**src/rtl/spi_byte_master.sv**
```systemverilog
// spi_byte_master: byte-wide SPI master, mode 0 (CPOL=0, CPHA=0), MSB first.
// One request shifts din out on pin_mosi and captures one byte from pin_miso into dout.
// Chip-select is handled outside this block.
//
// state | meaning
// ------+-----------------------------------------------------------
// IDLE  | no transfer; SCLK low; waiting for wr
// LOW   | SCLK low phase; MOSI bit is set up, MISO sampled at phase end
// HIGH  | SCLK high phase; shift to next bit or finish at phase end
module spi_byte_master #(
    parameter int CLK_DIV = 2
) (
    input  logic       clk,
    input  logic       rst_n,
    input  logic       wr,
    input  logic [7:0] din,
    output logic       busy,
    output logic [7:0] dout,
    output logic       pin_sclk,
    output logic       pin_mosi,
    input  logic       pin_miso
);

    localparam int DIV_W = $clog2(CLK_DIV) + 1;
    localparam logic [DIV_W-1:0] DIV_LAST = DIV_W'(CLK_DIV - 1);

    typedef enum logic [1:0] {
        IDLE = 2'd0,
        LOW  = 2'd1,
        HIGH = 2'd2
    } state_t;

    state_t           state, state_nxt;
    logic [DIV_W-1:0] div_cnt, div_cnt_nxt;
    logic [2:0]       bit_cnt, bit_cnt_nxt;
    // Only the bits still to be sent after the one on pin_mosi are kept.
    logic [6:0]       tx_sr, tx_sr_nxt;
    logic [7:0]       rx_sr, rx_sr_nxt;
    logic             busy_nxt;
    logic [7:0]       dout_nxt;
    logic             sclk_nxt;
    logic             mosi_nxt;
    logic             phase_end;

    assign phase_end = (div_cnt == DIV_LAST);

    // State and all datapath/output registers; reset discards any partial byte.
    always_ff @(posedge clk or negedge rst_n) begin
        if (!rst_n) begin
            state    <= IDLE;
            div_cnt  <= '0;
            bit_cnt  <= '0;
            tx_sr    <= '0;
            rx_sr    <= '0;
            busy     <= 1'b0;
            dout     <= 8'h00;
            pin_sclk <= 1'b0;
            pin_mosi <= 1'b0;
        end else begin
            state    <= state_nxt;
            div_cnt  <= div_cnt_nxt;
            bit_cnt  <= bit_cnt_nxt;
            tx_sr    <= tx_sr_nxt;
            rx_sr    <= rx_sr_nxt;
            busy     <= busy_nxt;
            dout     <= dout_nxt;
            pin_sclk <= sclk_nxt;
            pin_mosi <= mosi_nxt;
        end
    end

    // Next-state: each SCLK phase lasts CLK_DIV cycles; the 8th high phase returns to IDLE.
    always_comb begin
        state_nxt = state;
        case (state)
            IDLE: if (wr) state_nxt = LOW;
            LOW:  if (phase_end) state_nxt = HIGH;
            HIGH: begin
                if (phase_end) begin
                    state_nxt = (bit_cnt == 3'd7) ? IDLE : LOW;
                end
            end
            default: state_nxt = IDLE;
        endcase
    end

    // Next values of the registered outputs and shift/counter registers.
    always_comb begin
        div_cnt_nxt = div_cnt;
        bit_cnt_nxt = bit_cnt;
        tx_sr_nxt   = tx_sr;
        rx_sr_nxt   = rx_sr;
        busy_nxt    = busy;
        dout_nxt    = dout;
        sclk_nxt    = pin_sclk;
        mosi_nxt    = pin_mosi;
        case (state)
            IDLE: begin
                if (wr) begin
                    busy_nxt    = 1'b1;
                    tx_sr_nxt   = din[6:0];
                    mosi_nxt    = din[7];
                    bit_cnt_nxt = 3'd0;
                    div_cnt_nxt = '0;
                end
            end
            LOW: begin
                if (phase_end) begin
                    div_cnt_nxt = '0;
                    sclk_nxt    = 1'b1;
                    rx_sr_nxt   = {rx_sr[6:0], pin_miso};
                end else begin
                    div_cnt_nxt = div_cnt + 1'b1;
                end
            end
            HIGH: begin
                if (phase_end) begin
                    div_cnt_nxt = '0;
                    sclk_nxt    = 1'b0;
                    if (bit_cnt != 3'd7) begin
                        bit_cnt_nxt = bit_cnt + 3'd1;
                        mosi_nxt    = tx_sr[6];
                        tx_sr_nxt   = {tx_sr[5:0], 1'b0};
                    end else begin
                        // pin_mosi keeps bit 0 until the next request.
                        dout_nxt = rx_sr;
                        busy_nxt = 1'b0;
                    end
                end else begin
                    div_cnt_nxt = div_cnt + 1'b1;
                end
            end
            default: begin
                div_cnt_nxt = '0;
            end
        endcase
    end

endmodule
```
**config.mk**
```make
export PLATFORM = asap7
export DESIGN_NAME = spi_byte_master
export DESIGN_NICKNAME = d
export VERILOG_FILES = /design/src/rtl/spi_byte_master.sv
export SDC_FILE = /design/constraint.sdc
export NUM_CORES = 1
export LEC_CHECK = 0
export ABC_AREA = 1
export BUFFER_PORTS_ARGS = -buffer_cell BUFx2_ASAP7_75t_R
export CELL_PAD_IN_SITES_DETAIL_PLACEMENT = 0
export CELL_PAD_IN_SITES_GLOBAL_PLACEMENT = 1
export CORE_ASPECT_RATIO = 0.6
export CORE_MARGIN = 1
export CORE_UTILIZATION = 48
export CORNER = WC
export DETAILED_ROUTE_END_ITERATION = 8
export PLACE_DENSITY_LB_ADDON = 0.1
export SLEW_MARGIN = 20
export SYNTH_ARGS = -nofsm -noshare
export SYNTH_HDL_FRONTEND = slang
export SYNTH_SLANG_ARGS = --single-unit
```
**constraint.sdc**
```tcl
# times in ps, capacitances in fF
create_clock -name clk -period 500 [get_ports clk]
set_clock_uncertainty 20 [all_clocks]
set_input_delay 100 -clock clk [delete_from_list [all_inputs] [get_ports clk]]
set_output_delay 100 -clock clk [all_outputs]
set_load 0.5 [all_outputs]
```
**asap7_excerpts/config.mk**
```make
# Some lines of asap7/config.mk
# A value set with ?= is a default, which the design's own settings replace.
export DONT_USE_CELLS          = *x1p*_ASAP7* *xp*_ASAP7*
export DONT_USE_CELLS          += SDF* ICG*
export MIN_ROUTING_LAYER       ?= M2
export MIN_CLK_ROUTING_LAYER   ?= M4
export MAX_ROUTING_LAYER       ?= M7
```
**asap7_excerpts/tech.lef**
```lef
# Some lines of asap7/lef/asap7_tech_1x_201209.lef
LAYER M2
  TYPE ROUTING ;
  DIRECTION HORIZONTAL ;
  WIDTH 0.018 ;
  PITCH 0.045 0.036 ;
END M2
LAYER M3
  TYPE ROUTING ;
  DIRECTION VERTICAL ;
  PITCH 0.036 ;
  WIDTH 0.018 ;
END M3
LAYER M4
  TYPE ROUTING ;
  DIRECTION HORIZONTAL ;
  PITCH 0.048 ;
  WIDTH 0.024 ;
END M4
LAYER M5
  TYPE ROUTING ;
  DIRECTION VERTICAL ;
  PITCH 0.048 ;
  WIDTH 0.024 ;
END M5
LAYER M6
  TYPE ROUTING ;
  DIRECTION HORIZONTAL ;
  PITCH 0.064 ;
  WIDTH 0.032 ;
END M6
LAYER M7
  TYPE ROUTING ;
  DIRECTION VERTICAL ;
  PITCH 0.064 ;
  WIDTH 0.032 ;
  TYPE ROUTING ;
  DIRECTION VERTICAL ;
END M7
# Some lines of asap7/lef/asap7sc7p5t_28_R_1x_220121a.lef
SITE asap7sc7p5t
  CLASS CORE ;
  SIZE 0.054 BY 0.270 ;
END asap7sc7p5t
```
**asap7_excerpts/setRC.tcl**
```tcl
# Some lines of asap7/setRC.tcl
# Resistance in kohm and capacitance in fF, per um of wire. Final timing uses extracted values instead.
set_layer_rc -layer M2 -resistance 4.62311E-02 -capacitance 1.84542E-01
set_layer_rc -layer M3 -resistance 3.63251E-02 -capacitance 1.53955E-01
set_layer_rc -layer M4 -resistance 2.03083E-02 -capacitance 1.89434E-01
set_layer_rc -layer M5 -resistance 1.93005E-02 -capacitance 1.71593E-01
set_layer_rc -layer M6 -resistance 1.18619E-02 -capacitance 1.76146E-01
set_layer_rc -layer M7 -resistance 1.25311E-02 -capacitance 1.47030E-01
set_wire_rc -signal -resistance 3.23151E-02 -capacitance 1.73323E-01
set_wire_rc -clock -resistance 5.13971E-02 -capacitance 1.44549E-01
```
**asap7_excerpts/cells.lib**
```liberty
/* Parts of the Liberty data used for synthesis and timing (excerpt, values as in the source).
   Cells: for some kinds of gate, the type with the most instances after synthesis. Some cells of
   the worst setup path after synthesis are included. Some of that path's arcs have their delay
   table, with only the index points near the path's slews and loads. Of an arc's conditions, only
   those that set its delay on the path are kept. Further tables are examples, with their first few
   index points only. Units and nominal conditions, the same in each file, are given once.
   Everything else is left out. */
/* asap7/lib/NLDM/asap7sc7p5t_INVBUF_RVT_SS_nldm_220122.lib.gz */
library (asap7sc7p5t_INVBUF_RVT_SS_nldm_211120) {
  delay_model : table_lookup;
  capacitive_load_unit (1,ff);
  leakage_power_unit : "1pW";
  time_unit : "1ps";
  voltage_unit : "1V";
  nom_temperature : 100;
  nom_voltage : 0.63;
  operating_conditions (PVT_0P63V_100C) {
    process : 1;
    temperature : 100;
    voltage : 0.63;
  }
  lu_table_template (delay_template_7x7_x1) {
    variable_1 : input_net_transition;
    variable_2 : total_output_net_capacitance;
  }
  cell (BUFx12f_ASAP7_75t_R) {
    area : 0.26244;
    pin (Y) {
      direction : output;
      function : "A";
      timing () {
        related_pin : "A";
        timing_sense : positive_unate;
        timing_type : combinational;
        cell_rise (delay_template_7x7_x1) {
          index_1 ("40, 80");
          index_2 ("5.76, 11.52");
          values ( \
            "32.95, 36.8993", \
            "42.113, 46.1799" \
          );
        }
      }
    }
    pin (A) {
      direction : input;
      capacitance : 2.17579;
      rise_capacitance : 2.17579;
      fall_capacitance : 2.17482;
    }
  }
  cell (INVx1_ASAP7_75t_R) {
    area : 0.04374;
    leakage_power () {
      value : 707.158;
    }
    pin (Y) {
      direction : output;
      function : "!A";
    }
    pin (A) {
      direction : input;
      capacitance : 0.578766;
      rise_capacitance : 0.578766;
      fall_capacitance : 0.578112;
    }
  }
}
/* asap7/lib/NLDM/asap7sc7p5t_OA_RVT_SS_nldm_211120.lib.gz */
library (asap7sc7p5t_OA_RVT_SS_nldm_211120) {
  lu_table_template (delay_template_7x7_x1) {
    variable_1 : input_net_transition;
    variable_2 : total_output_net_capacitance;
  }
  cell (OAI21x1_ASAP7_75t_R) {
    area : 0.11664;
    leakage_power () {
      value : 1909.21;
    }
    pin (Y) {
      direction : output;
      function : "(!A1 * !A2) + (!B)";
      timing () {
        related_pin : "B";
        timing_sense : negative_unate;
        timing_type : combinational;
        when : "(!A1 * A2)";
        cell_rise (delay_template_7x7_x1) {
          index_1 ("10, 20");
          index_2 ("0.72, 1.44");
          values ( \
            "10.0021, 12.4443", \
            "13.127, 16.0985" \
          );
        }
      }
    }
    pin (A1) {
      direction : input;
      capacitance : 1.02824;
      rise_capacitance : 1.02824;
      fall_capacitance : 1.01848;
    }
    pin (A2) {
      direction : input;
      capacitance : 0.874367;
      rise_capacitance : 0.874367;
      fall_capacitance : 0.872499;
    }
    pin (B) {
      direction : input;
      capacitance : 1.16756;
      rise_capacitance : 1.16664;
      fall_capacitance : 1.16756;
    }
  }
}
/* asap7/lib/NLDM/asap7sc7p5t_SEQ_RVT_SS_nldm_220123.lib */
library (asap7sc7p5t_SEQ_RVT_SS_nldm_220123) {
  power_lut_template (passive_power_template_7x1) {
    variable_1 : input_transition_time;
  }
  cell (DFFASRHQNx1_ASAP7_75t_R) {
    area : 0.37908;
    leakage_power () {
      value : 4004.39;
    }
    pin (QN) {
      direction : output;
      function : "IQN";
    }
    pin (CLK) {
      direction : input;
      capacitance : 0.433982;
      rise_capacitance : 0.433982;
      fall_capacitance : 0.433396;
      internal_power () {
        when : "(!D * !RESETN * !SETN * !QN)";
        rise_power (passive_power_template_7x1) {
          index_1 ("5, 10, 20");
          values ( \
            "0.212268, 0.210696, 0.208206" \
          );
        }
      }
    }
    pin (D) {
      direction : input;
      capacitance : 0.527811;
      rise_capacitance : 0.527811;
      fall_capacitance : 0.521693;
    }
    pin (RESETN) {
      direction : input;
      capacitance : 0.704025;
      rise_capacitance : 0.704025;
      fall_capacitance : 0.701066;
    }
    pin (SETN) {
      direction : input;
      capacitance : 1.02641;
      rise_capacitance : 1.02641;
      fall_capacitance : 1.0259;
    }
    ff (IQN,IQNN) {
      clear : "!SETN";
      clocked_on : "CLK";
      next_state : "!D";
      preset : "!RESETN";
    }
  }
}
/* asap7/lib/NLDM/asap7sc7p5t_SIMPLE_RVT_SS_nldm_211120.lib.gz */
library (asap7sc7p5t_SIMPLE_RVT_SS_nldm_211120) {
  lu_table_template (delay_template_7x7_x1) {
    variable_1 : input_net_transition;
    variable_2 : total_output_net_capacitance;
  }
  cell (NAND2x2_ASAP7_75t_R) {
    area : 0.1458;
    pin (Y) {
      direction : output;
      function : "(!A) + (!B)";
      timing () {
        related_pin : "B";
        timing_sense : negative_unate;
        timing_type : combinational;
        cell_rise (delay_template_7x7_x1) {
          index_1 ("40, 80, 160");
          index_2 ("5.76, 11.52");
          values ( \
            "39.4848, 58.0699", \
            "52.8463, 73.075", \
            "71.7059, 99.4374" \
          );
        }
      }
    }
    pin (A) {
      direction : input;
      capacitance : 1.79122;
      rise_capacitance : 1.79122;
      fall_capacitance : 1.73033;
    }
    pin (B) {
      direction : input;
      capacitance : 1.91095;
      rise_capacitance : 1.91095;
      fall_capacitance : 1.90864;
    }
  }
  cell (NOR2x2_ASAP7_75t_R) {
    area : 0.1458;
    pin (Y) {
      direction : output;
      function : "(!A * !B)";
      timing () {
        related_pin : "B";
        timing_sense : negative_unate;
        timing_type : combinational;
        cell_fall (delay_template_7x7_x1) {
          index_1 ("40, 80, 160");
          index_2 ("1.44, 2.88, 5.76");
          values ( \
            "20.764, 25.9905, 34.0992", \
            "28.0662, 35.3628, 46.5631", \
            "38.5984, 48.7032, 64.3616" \
          );
        }
      }
    }
    pin (A) {
      direction : input;
      capacitance : 1.81013;
      rise_capacitance : 1.75854;
      fall_capacitance : 1.81013;
    }
    pin (B) {
      direction : input;
      capacitance : 1.92722;
      rise_capacitance : 1.92722;
      fall_capacitance : 1.9247;
    }
  }
}
```
# == Cells and area after synthesis, for the excerpt's cell types ==
# synth_cells_by_type
cell,count,area_um2
OAI21x1,37,4.316
DFFASRHQNx1,33,12.510
INVx1,26,1.137
NAND2x2,6,0.875
BUFx12f,2,0.525
NOR2x2,2,0.292
other types (16),64,6.576
all cells,170,26.229

# == Slew, load and delay along the worst setup path after synthesis ==
# No wires, ideal clock.
# synth_launch
path_type,reg-to-reg
launch_clk_at_ps,0.0
# synth_path_arcs
cell,arc,edges,input_transition_ps,load_cap_fF,arc_delay_ps,out_arrival_ps
DFFASRHQNx1,CLK->QN,rise->fall,0.0,2.17,95.1,95.1
BUFx12f,A->Y,fall->fall,52.6,7.61,40.2,135.3
NAND2x2,A->Y,fall->rise,15.9,9.99,46.6,181.9
NOR2x2,B->Y,rise->fall,81.5,5.66,46.5,228.4
NAND2x2,B->Y,fall->rise,47.8,8.24,50.2,278.6
BUFx12f,A->Y,rise->rise,75.6,10.82,44.7,323.3
NAND2x2,B->Y,rise->fall,22.4,1.17,13.6,336.8
OAI21x1,B->Y,fall->rise,14.6,0.53,10.7,347.6
# synth_capture
t_arrival_ps,347.6
t_required_ps,440.9
path_slack_ps,93.3

==> flow_metrics.tcl <==
set metrics [dict create \
    status "finished, final reports clean" \
    critPathArrivalTime_ps 495 \
    type_of_the_tightest_min_delay_check "in -> reg" \
    cap_violations 0 \
    most_frequently_used_flop_master_after_synthesis "DFFASRHQNx1_ASAP7_75t_R" \
    yosys_register_bits 33 \
    reg2reg_slack_ps 31 \
    cts_repair_resize_count 0 \
    grt_first_pass_wirelength_um 743 \
    clk-insertion-delay-late_ps 78 \
    grt_start_max_net_pins 34 \
    via_count 1679 \
    floorplan.die_area_sq_um 89.2 \
    vdd_ir_drop_max_v 0.00277 \
    root_cell_of_the_clock_tree "BUFx2_ASAP7_75t_R" \
    maxSlewHeadroom_pct 31.5 \
    number_of_warnings_issued_by_yosys 1 \
    antenna_left 0 \
    synth_async_reset_ratio_pct 100 \
    power.density_cell_area_nw_per_um2 7630 \
    rows 20 \
    totalNegativeSetupSlack_ps 0 \
    wire_per_inst_um 1.59 \
    critPathBufInv 0 \
    timing.rr.start "state[0]" \
    post_synth.cell_area_avg_sq_um 0.154 \
    timing.critical_path.cells "NAND2x2, NOR2x2, NAND2x2, NAND2x1, OAI21x1" \
    crit_path_start_kind "flop" \
    data_required_time_at_the_worst_endpoint_ps 526 \
    mostFrequentLayoutCell "OAI21x1_ASAP7_75t_R" \
    layout-area-overhead-vs-synth_pct 16.9 \
    layout.cells.most_common_list "37 x OAI21x1_ASAP7_75t_R, 33 x DFFASRHQNx1_ASAP7_75t_R, 33 x TIEHIx1_ASAP7_75t_R, 32 x BUFx2_ASAP7_75t_R, 26 x INVx1_ASAP7_75t_R" \
    groute.usage.overall_pct 6.52 \
    number_of_cells_traversed_by_the_worst_register_to_register_path 5 \
    postRouteWirelength_um 433 \
    crit_family "simple AND/OR/NAND/NOR gates" \
    die_h_um 7.73 \
    cts_hold_repair.buffers 0 \
    rsz0062_at_grt "false" \
    place.port_buffers 22 \
    grt_remaining_overflow 0 \
    dp_hpwl_um 329 \
    postLayoutCoreUtil_pct 59.7 \
    ctsLongestPathBuffers 2 \
    total_leakage_power_uw 0.261 \
    die-width_um 11.5 \
    worst_path_most_repeated_cell "NAND2x2_ASAP7_75t_R" \
    drt_drc 0 \
    grt_pass1_vias 1646 \
    slowest_delay_ps 152 \
    timing.rr.end "dout[5]" \
    critical_path_peak_fanout 17 \
    initial_utilization_pct 51.1 \
    setup_violations 0 \
    endpoint_kind "flop" \
    critical_path_depth 5 \
    synth_sequential_area_ratio_pct 47.7 \
    timing_hold_violations_final 0 \
    drtPass1Iterations 2 \
    antennaDiodeCount 0 \
    layout_worst_path_cycle_share_pct 93.8 \
    drt-vias-per-instance 6.17 \
    boundaryPins 23 \
    clock_tree_from_tritoncts "built" \
    synth_cell_type_count 22 \
    numCtsBuffers 5 \
    tightestPinTransition_ps 219 \
    fillers 297 \
    final_net_count 243 \
    post_synth_inst_count 170 \
    final-max-slew-violation-count 0 \
    post_route_cells_drive_above_1_share_pct 21.1 \
    cts_setup_buffers 0 \
    coreArea_sq_um 51.3 \
    critPathCapture "dout[5]" \
    global_placer_s_final_weighted_congestion 0.528 \
    htreeDepth 2 \
    cts_num_sinks 33 \
    clk_transition_reported_paths_ps 53 \
    crit_slowest_cell "DFFASRHQNx1_ASAP7_75t_R" \
    layout_min_cycle_time_ps 469 \
    worstSetupStartpoint "state[0]" \
    crit_type "reg -> reg" \
    fmax_mhz 2130 \
    drt_first_iter_violations 14 \
    syn-cell-area_sq_um 26.2 \
]
-- cell families (layout without fill, tap and decap cells) --
kind of cell / Yosys count / after routing / share of synthesized area [%]
simple gates: 53 / 53 / 22.2
buf+inv: 33 / 63 / 8.17
flops: 33 / 33 / 47.7
other cells: 1 / 33 / 0.167
compound gates: 50 / 50 / 21.7
-- sequential cells by signal, summed over array words and instances, names as in the netlist --
register  flops
state         2
pin_mosi      1
div_cnt       2
pin_sclk      1
dout          8
busy          1
tx_sr         7
bit_cnt       3
rx_sr         8
-- routing by layer --
metal  vias up  part of all wire, %  GRT usage [%]  wire [um]
M1         632                    -              -          -
M2         949                   42           15.5        182
M3          79                   47           12.1        202
M4          19                  7.9           2.49         34
M5           0                  3.0           2.00         13
M6           0                    0              0          0
M7           -                    0              0          0
-- synth_stat cells (all sizes together) (2+ instances only) --
master	number	share of area [%]
OAI21	37	16
DFFASRHQN	33	48
INV	28	5.1
NAND2	26	10
NOR2	10	3.8
NAND3	9	5.5
AO21	5	1.7
BUF	5	3.1
OR3	5	1.7
AOI21	3	1.3
OA21	3	1.2
OAI22	2	1.1
-- through the flow --
step	instances	setup WS (ps)	total power [uW]	hold slack (ps)	instance area [sq um]
floorplan	202	93.3	188	51.8	27.6
global placement	264	48.4	197	60.0	29.9
detailed placement	264	35.7	198	65.0	29.9
CTS	272	28.3	235	23.6	30.7
global route	272	15.6	245	17.8	30.7
finish	272	31.1	234	24.2	30.7
-- worst register-to-register path, stage by stage, from the launching register on --
cell,delay (ps)
DFFASRHQNx1_ASAP7_75t_R,152
NAND2x2_ASAP7_75t_R,73
NOR2x2_ASAP7_75t_R,49
NAND2x2_ASAP7_75t_R,84
NAND2x1_ASAP7_75t_R,42
OAI21x1_ASAP7_75t_R,18
-- worst min path at each step --
stage	from	endpoint	slack (ps)	cells after the start
2_1_floorplan	rst_n	bit_cnt[0]	52	0
6_report	pin_miso	rx_sr[0]	24	2
5_1_grt	pin_miso	rx_sr[0]	18	2
4_1_cts	pin_miso	rx_sr[0]	24	2
3_5_place_dp	rx_sr[4]	dout[4]	65	1
3_3_place_gp	rx_sr[4]	dout[4]	60	1
-- layout make-up --
type / instances / area, sq um / area share [%]
flip-flops and latches: 33 / 12.5 / 40.8
clock inverters: 2 / 0.146 / 0.476
repair buffers: 27 / 1.97 / 6.42
inverters: 28 / 1.33 / 4.33
tie cells: 33 / 1.44 / 4.71
well taps: 40 / 1.17 / 3.80
multi-input cells: 103 / 11.5 / 37.6
clock buffers: 6 / 0.569 / 1.85
-- report_power, final --
part | switching [uW] | internal, uW
combinational | 59.7 | 35.6
clock | 21.4 | 15.9
sequential | 21.2 | 80.0
total | 102 | 132
Note: power is estimated with default switching activity, not from simulation.
